File: config.mk
export PLATFORM = asap7
export DESIGN_NAME = scan_port_arbiter
export DESIGN_NICKNAME = d
export VERILOG_FILES = /design/src/rtl/scan_port_arbiter.sv
export SDC_FILE = /design/constraint.sdc
export NUM_CORES = 1
export LEC_CHECK = 0
export ABC_AREA = 1
export ABC_CLOCK_PERIOD_IN_PS = 220
export BUFFER_PORTS_ARGS = -buffer_cell BUFx2_ASAP7_75t_R
export CAP_MARGIN = 20
export CORE_MARGIN = 1.5
export CORE_UTILIZATION = 44
export CORNER = TC
export DETAILED_ROUTE_END_ITERATION = 8
export PLACE_DENSITY = 0.77
export SLEW_MARGIN = 0
export SYNTH_ARGS = -nofsm -noshare
export SYNTH_HDL_FRONTEND = slang
export SYNTH_SLANG_ARGS = --single-unit
File: constraint.sdc
# times in ps, capacitances in fF
create_clock -name sys_clk -period 220 [get_ports sys_clk]
set_input_delay 22 -clock sys_clk [delete_from_list [all_inputs] [get_ports sys_clk]]
set_output_delay 22 -clock sys_clk [all_outputs]
set_load 0.5 [all_outputs]
File: src/rtl/scan_port_arbiter.sv
// scan_port_arbiter: LOAD/ANALYZE/ARM/RUN phase controller, BRAM port steering and scan-generator output arbiter.
// Optional RUN-phase watchdog enabled by defining SCAN_WATCHDOG_EN.
module scan_port_arbiter #(
  parameter int NUM_GEN         = 2,
  parameter int ADDR_W          = 14,
  parameter int DOUT_W          = 16,
  parameter int DAC_W           = 14,
  parameter int WR_DONE_CYCLES  = 10000,
  parameter int IDLE_CODE       = 8192,
  parameter int WATCHDOG_CYCLES = 2**24
) (
  input  logic                      sys_clk,
  input  logic                      sys_rst_n,
  input  logic                      recv_done,
  input  logic [ADDR_W-1:0]         wr_addr,
  input  logic [ADDR_W-1:0]         frame_addr,
  input  logic                      frame_rdy,
  input  logic [NUM_GEN-1:0]        gen_req,
  input  logic [NUM_GEN-1:0]        gen_done,
  input  logic [NUM_GEN*ADDR_W-1:0] gen_addr_a,
  input  logic [NUM_GEN*ADDR_W-1:0] gen_addr_b,
  input  logic [NUM_GEN*DAC_W-1:0]  gen_data_a,
  input  logic [NUM_GEN*DAC_W-1:0]  gen_data_b,
  input  logic [NUM_GEN-1:0]        gen_acq,
  input  logic [NUM_GEN-1:0]        gen_ccd,
  input  logic [DOUT_W-1:0]         ram_douta,
  input  logic [DOUT_W-1:0]         ram_doutb,
  output logic                      ram_we,
  output logic [ADDR_W-1:0]         ram_addra,
  output logic [ADDR_W-1:0]         ram_addrb,
  output logic [DOUT_W-1:0]         frame_data,
  output logic [DOUT_W-1:0]         gen_rd_a,
  output logic [DOUT_W-1:0]         gen_rd_b,
  output logic [NUM_GEN-1:0]        gen_grant,
  output logic                      gen_kill,
  output logic [DAC_W-1:0]          DataA,
  output logic [DAC_W-1:0]          DataB,
  output logic                      acq,
  output logic                      lvds_ccd_p,
  output logic                      lvds_ccd_n,
  output logic                      proc_finished,
  output logic [2:0]                phase,
  output logic                      watchdog_err
);
  typedef enum logic [2:0] {IDLE, LOAD, ANALYZE, ARM, RUN, DONE} phase_t;
  localparam int CW = $clog2(WR_DONE_CYCLES + 1);
  localparam logic [DAC_W-1:0] IDLE_DAC = DAC_W'(IDLE_CODE);
  if (NUM_GEN < 1 || NUM_GEN > 8 || WR_DONE_CYCLES < 2 || WATCHDOG_CYCLES < 2) begin : g_param_check
    $error("scan_port_arbiter: parameter out of range");
  end
  phase_t             st;
  logic [CW-1:0]      quiet_cnt;
  logic [ADDR_W-1:0]  sel_addr_a, sel_addr_b;
  logic [DAC_W-1:0]   sel_data_a, sel_data_b;
  logic               sel_acq, sel_ccd;
  logic [NUM_GEN-1:0] req_oh;
  logic               wd_hit, abort, done_hit;
  assign phase = st;
  always_comb begin
    sel_addr_a = '0;
    sel_addr_b = '0;
    sel_data_a = '0;
    sel_data_b = '0;
    sel_acq    = 1'b0;
    sel_ccd    = 1'b0;
    for (int i = 0; i < NUM_GEN; i++)
      if (gen_grant[i]) begin
        sel_addr_a = gen_addr_a[i*ADDR_W +: ADDR_W];
        sel_addr_b = gen_addr_b[i*ADDR_W +: ADDR_W];
        sel_data_a = gen_data_a[i*DAC_W +: DAC_W];
        sel_data_b = gen_data_b[i*DAC_W +: DAC_W];
        sel_acq    = gen_acq[i];
        sel_ccd    = gen_ccd[i];
      end
  end
  // two's-complement trick isolates the lowest set request bit
  assign req_oh    = gen_req & (~gen_req + NUM_GEN'(1));
  assign done_hit  = |(gen_done & gen_grant);
  assign abort     = (recv_done && st inside {ANALYZE, ARM, RUN, DONE}) || wd_hit;
  assign ram_we    = st == IDLE || st == LOAD;
  assign ram_addra = ram_we ? wr_addr : (st == RUN ? sel_addr_a : frame_addr);
  assign ram_addrb = st == RUN ? sel_addr_b : '0;
`ifdef SCAN_WATCHDOG_EN
  localparam int WW = $clog2(WATCHDOG_CYCLES + 1);
  logic [WW-1:0] wd_cnt;
  assign wd_hit = st == RUN && wd_cnt == WW'(WATCHDOG_CYCLES - 1);
  always_ff @(posedge sys_clk) begin
    if (!sys_rst_n) begin
      wd_cnt       <= '0;
      watchdog_err <= 1'b0;
    end else begin
      wd_cnt       <= st == RUN ? wd_cnt + 1'b1 : '0;
      watchdog_err <= recv_done ? 1'b0 : (wd_hit ? 1'b1 : watchdog_err);
    end
  end
`else
  assign wd_hit       = 1'b0;
  assign watchdog_err = 1'b0;
`endif
  always_ff @(posedge sys_clk) begin
    if (!sys_rst_n) begin
      st            <= IDLE;
      quiet_cnt     <= '0;
      gen_grant     <= '0;
      gen_kill      <= 1'b0;
      proc_finished <= 1'b0;
      frame_data    <= '0;
      gen_rd_a      <= '0;
      gen_rd_b      <= '0;
      DataA         <= IDLE_DAC;
      DataB         <= IDLE_DAC;
      acq           <= 1'b0;
      lvds_ccd_p    <= 1'b0;
      lvds_ccd_n    <= 1'b1;
    end else begin
      gen_kill      <= 1'b0;
      proc_finished <= 1'b0;
      DataA         <= IDLE_DAC;
      DataB         <= IDLE_DAC;
      acq           <= 1'b0;
      lvds_ccd_p    <= 1'b0;
      lvds_ccd_n    <= 1'b1;
      if (abort) begin
        st        <= LOAD;
        quiet_cnt <= '0;
        gen_kill  <= 1'b1;
        gen_grant <= '0;
      end else begin
        case (st)
          IDLE: if (recv_done) begin
            st        <= LOAD;
            quiet_cnt <= '0;
          end
          LOAD: begin
            if (recv_done) quiet_cnt <= '0;
            else if (quiet_cnt == CW'(WR_DONE_CYCLES - 1)) st <= ANALYZE;
            else quiet_cnt <= quiet_cnt + 1'b1;
          end
          ANALYZE: begin
            frame_data <= ram_douta;
            if (frame_rdy) st <= ARM;
          end
          ARM: if (|gen_req) begin
            gen_grant <= req_oh;
            st        <= RUN;
          end
          RUN: begin
            gen_rd_a <= ram_douta;
            gen_rd_b <= ram_doutb;
            if (done_hit) begin
              st            <= DONE;
              proc_finished <= 1'b1;
              gen_grant     <= '0;
            end else begin
              DataA      <= sel_data_a;
              DataB      <= sel_data_b;
              acq        <= sel_acq;
              lvds_ccd_p <= sel_ccd;
              lvds_ccd_n <= ~sel_ccd;
            end
          end
          DONE:    st <= IDLE;
          default: st <= IDLE;
        endcase
      end
    end
  end
endmodule
# Word level (Yosys, flattened, before mapping)
# Index checks and enable logic that the tools add are counted.
[totals] register_bits=100 input_bits=184 out_inout_bits=116 word_cells=91
[classes] add_sub_neg=2 eq_ne=19 n_mux=32 bitwise=7 n_reduce_logical=17
[ops] cell="$mux 14" n=14
[ops] cell="$pmux 14 s2" n=1
[ops] cell="$mux 3" n=6
[ops] cell="$pmux 3 s5" n=1
[ops] cell="$add 14x1->14 const B" n=1
[ops] cell="$eq 14x14->1 const B" n=1
[ops] cell="$reduce_and 6->1" n=2
[ops] cell="$ne 3x2->1 const B" n=3
[ops] cell="$ne 3x3->1 const B" n=3
[ops] cell="$ne 2x2->1 const B" n=4
[ops] cell="$mux 1" n=7
[ops] cell="$eq 3x2->1 const B" n=2
[ops] cell="$eq 3x3->1 const B" n=2
[ops] cell="$reduce_and 3->1" n=2
[ops] cell="$reduce_or 2->1" n=3
[ops] cell="$reduce_or 5->1" n=1
[ops] cell="$and 2x2->2" n=2
[ops] cell="$mux 2" n=2
[ops] cell="$ne 2x1->1 const B" n=2
[ops] cell="$not 1->1" n=4
[ops] cell="$pmux 2 s2" n=1
[ops] cell="$reduce_and 2->1" n=2
[ops] cell="$reduce_bool 2->1" n=2
[ops] cell="$reduce_bool 4->1" n=1
[ops] cell="8 further kinds" n=8

# Longest topological paths before layout
[depth] ltp_word=5 ltp_mapped=9 mapped_depth_nobuf=9

# Least setup slack after synthesis
# Ideal clock, no wire load.
[synth_timing] kind="reg-to-reg" startpoint="reg st[2], in the netlist phase[2]" endpoint="reg quiet_cnt[8]" setup_ps=20.2 t_arrival_ps=239.3 setup_slack_ps=-39.5 path_stages_with_launch=10 synth_period_minus_slack_ps=259.5 path_cell_list="DFFHQNx1 BUFx6f AND2x4 BUFx12f INVx4 AO21x1 INVx2 OAI21x1 OA21x2 NOR2x2"
[synth_between] elab_chain_len=4
[synth_rtl] item="from (decl)" line_no="51" rtl="phase_t st;"
[synth_rtl] item="from (signal assigned)" line_no="102" rtl="st <= IDLE;"
[synth_rtl] item="from (signal assigned)" line_no="124" rtl="st <= LOAD;"
[synth_rtl] item="from (signal assigned)" line_no="131" rtl="st <= LOAD;"
[synth_rtl] item="$eq 3x2->1 / $eq 3x3->1 (equally long branches)" line_no="79" rtl="assign abort = (recv_done && st inside {ANALYZE, ARM, RUN, DONE}) || wd_hit;"
[synth_rtl] item="$reduce_bool 4->1" line_no="79"
[synth_rtl] item="$logic_and 1x1->1" line_no="79"
[synth_rtl] item="$reduce_or 2->1 (no line)"
[synth_rtl] item="to (signal assigned)" line_no="137" rtl="else quiet_cnt <= quiet_cnt + 1'b1;"
[synth_rtl] item="to (decl)" line_no="52" rtl="logic [CW-1:0] quiet_cnt;"
# Several ways; a longest one is shown, not always the timed one.
# A chain may end at the register's enable or synchronous reset.

# Final worst setup path
[layout_timing] startpoint="reg gen_grant[1]" endpoint="out ram_addra[13]"
[layout_between] elab_chain_len=3
[layout_rtl] item="from (decl)" line_no="34" rtl="output logic [NUM_GEN-1:0] gen_grant,"
[layout_rtl] item="from (signal assigned)" line_no="144" rtl="gen_grant <= req_oh;"
[layout_rtl] item="$mux 14" line_no="67" rtl="if (gen_grant[i]) begin"
[layout_rtl] item="$mux 14 (2 in a row)" line_no="81" rtl="assign ram_addra = ram_we ? wr_addr : (st == RUN ? sel_addr_a : frame_addr);"
[layout_rtl] item="to (decl)" line_no="29" rtl="output logic [ADDR_W-1:0] ram_addra,"
# No other way between the ends.

==> results.cfg <==
[logic_synthesis]
yosys_warnings = 1
ys_seq_elements = 100
yosys.area.top_type = DFFHQNx1
synth_nets = 815
ys_types = 34
synth.area.top_cells = DFFHQNx1 (37%), AO22x1 (9.6%), OA211x2 (7.2%)
netlist_area_um2 = 79.2
netlist.area_leader.share_pct = 36.8
syn_inst = 631
synth_area_per_cell_um2 = 0.126
yosysSeqAreaShare_pct = 36.8

[setup_path]
worstPathMaxFanout = 13
path_buf_inv = 3
critical_path.top_delay_family = compound AO/OA/AOI/OAI gates
critPathSlowestCell = DFFHQNx1
critical_path_class = register to output pin
cp_cell_sequence = INVx2 > NOR2x2 > BUFx6f > AO22x1 > AO221x1 > BUFx3
critPathMaxStageDelay_ps = 65
required_ps = 198
cp.arrival_ps = 291
critPathCaptureType = output pin
cp-start-kind = register

[detailed_routing]
drt_wl_total_um = 3040
ant_nets = 0
drc = 0
dr.pass1.iters = 4
topRoutingLayerUsed = M5
drt-m2-wl_um = 936
vias = 8573
wire_per_inst_um = 2.38
wl_m4_um = 361
drtIter0Drc = 146
m3WireLength_um = 1420
vias_per_cell = 6.71

[clocking]
cts_sinks = 100
clock_latency_ps = 72
cts_tree = built
htree_levels = 3
root_buffer = BUFx4
path_clk_slew_ps = 38
clk_path_buf_depth = 2
numCtsBuffers = 9

[global_route]
grt_util_all_layers_pct = 12.1
grt-ovfl-total = 0
grt_pass1_wl_um = 4080
grt_max_degree = 50
grt_pass1_vias = 7716

[run_status]
status = complete, but fails checks
violations = setup timing

[die]
die_y_um = 16.4
die_w_um = 16.4
ios = 300
start_util_pct = 44.7
core_area_um2 = 177
die_area_um2 = 270
num_rows = 49

[placement]
pre_cts_ws_ps = -27.0
place.gp.congestion = 0.585
port_buffers = 298
hpwl_um = 1970
placed_area_um2 = 107

[sta]
fmax_ghz = 3.20
period_share_pct = 142
finalSetupViolCount = 133
rsz0062_at_grt = true
fin_crit_ps = 313
holdWs_ps = 3.49
worst_slack_ps = -92.5
finalHoldViolCount = 0
slew_violations = 0
finalClockSkew_ps = 7.36
max-slew-margin-rel_pct = 78.4
tightest_slew_ps = 69.1

[power]
p_leak_nw = 149
p_per_area_mw_per_mm2 = 16200
vdd_ir_drop_max_uv = 7160
total_power_mw = 2.14

[job]
maxCapViolations = 0

[hold_path]
hold_path.class = input pin to register

[cells_and_area]
drive_gt1_share_pct = 63.3
multi_input_area_um2 = 42.5
regArea_um2 = 29.2
diodes = 0
post-route-cell-area_um2 = 132
fin_nets = 1358
fillers = 730
syn_to_final_growth_pct = 66.3
## placed cells by master, fill, tap and decap left out, types with 16 or more instances in the layout
master / synthesis / routed
AND2x2: 30 / 27
AND2x4: 23 / 27
AND3x1: 27 / 26
AO22x1: 58 / 58
BUFx2: 31 / 440
BUFx3: 3 / 69
BUFx6f: 3 / 41
DFFHQNx1: 100 / 100
INVx1: 112 / 105
NAND2x1: 58 / 41
NAND2x2: 2 / 19
NOR2x1: 28 / 22
OA211x2: 49 / 49
OR4x1: 16 / 16
## metrics by stage
step	TNS, ps	std cells	utilization [%]
floorplan	-2034	631	-
global route	-9207	1277	74.4
detailed placement	-2329	1054	60.7
finish	-8385	1277	74.4
CTS	-6009	1232	70.7
global placement	-2125	1054	60.7
## cell type report
cell class	instances	share of cell area, %
clock buffers	9	0.697
flip-flops and latches	100	22.1
inverters	120	4.34
well taps	98	2.17
multi-input cells	369	32.3
tie cells	1	0.0332
repair buffers	572	37.1
repair inverters	1	0.0553
clock inverters	7	1.24
## state kept, by name, summed over array words and instances (netlist names)
register	flops
DataA	14
DataB	14
acq	1
frame_data	16
gen_grant	2
gen_kill	1
gen_rd_a	16
gen_rd_b	16
lvds_ccd_n	1
lvds_ccd_p	1
phase	3
proc_finished	1
quiet_cnt	14
## metal layers
| layer | global-route usage, % | vias to the layer above |
|---|---|---|
| M3 | 24.2 | 702 |
| M2 | 23.8 | 4418 |
| M7 | 0 | - |
| M4 | 4.90 | 258 |
| M6 | 0 | 0 |
| M1 | - | 3195 |
| M5 | 6.14 | 0 |
## worst min-delay path, cell delays in order
cell	delay, ps
BUFx2	15
BUFx2	17
AO22x1	20
AND2x2	20
## final timing paths
path         cells after the start            from             end  slack (ps)
min reg2reg                      2  frame_data[15]  frame_data[15]          75
max reg2reg                     12        phase[1]      lvds_ccd_n         -86
min                              4  gen_data_b[15]        DataB[1]           3
max                              6    gen_grant[1]   ram_addra[13]         -93
## cell families after synthesis
logic type / count (synthesis) / synth area share [%]
AO/OA/AOI/OAI: 165 / 25.5
buffers and inverters: 162 / 12.0
AND/OR/NAND/NOR: 203 / 25.7
other: 1 / 0.0552
flip-flops: 100 / 36.8
## where the power goes
part | switching, mW | leakage, nW | internal [mW]
Sequential | 0.0288 | 21.9 | 0.617
Clock | 0.235 | 2.47 | 0.106
Combinational | 0.503 | 125 | 0.646
Total | 0.767 | 149 | 1.37
## what timing repair did
item                                   CTS  global route
cloned                                  11             2
hold buffers                           130            30
pin swaps                               19            18
endpoints found under the hold margin   66            22
gates resized for setup                 81            58
setup buffers                           22            15
setup endpoints to repair              132           133
## synthesized netlist by cell type, drive strengths merged
cell	n
OAI21	9
OR4	16
OA21	6
AO22	58
NOR3	2
AOI21	15
NAND2	60
AO221	14
NOR2	31
AND3	27
INV	120
OA211	49
TIELO	1
AO21	11
DFFHQN	100
AND2	53
NAND3	6
AOI22	2
BUF	42
AOI211	1
OR3	8
Note: power is estimated with default switching activity, not from simulation.
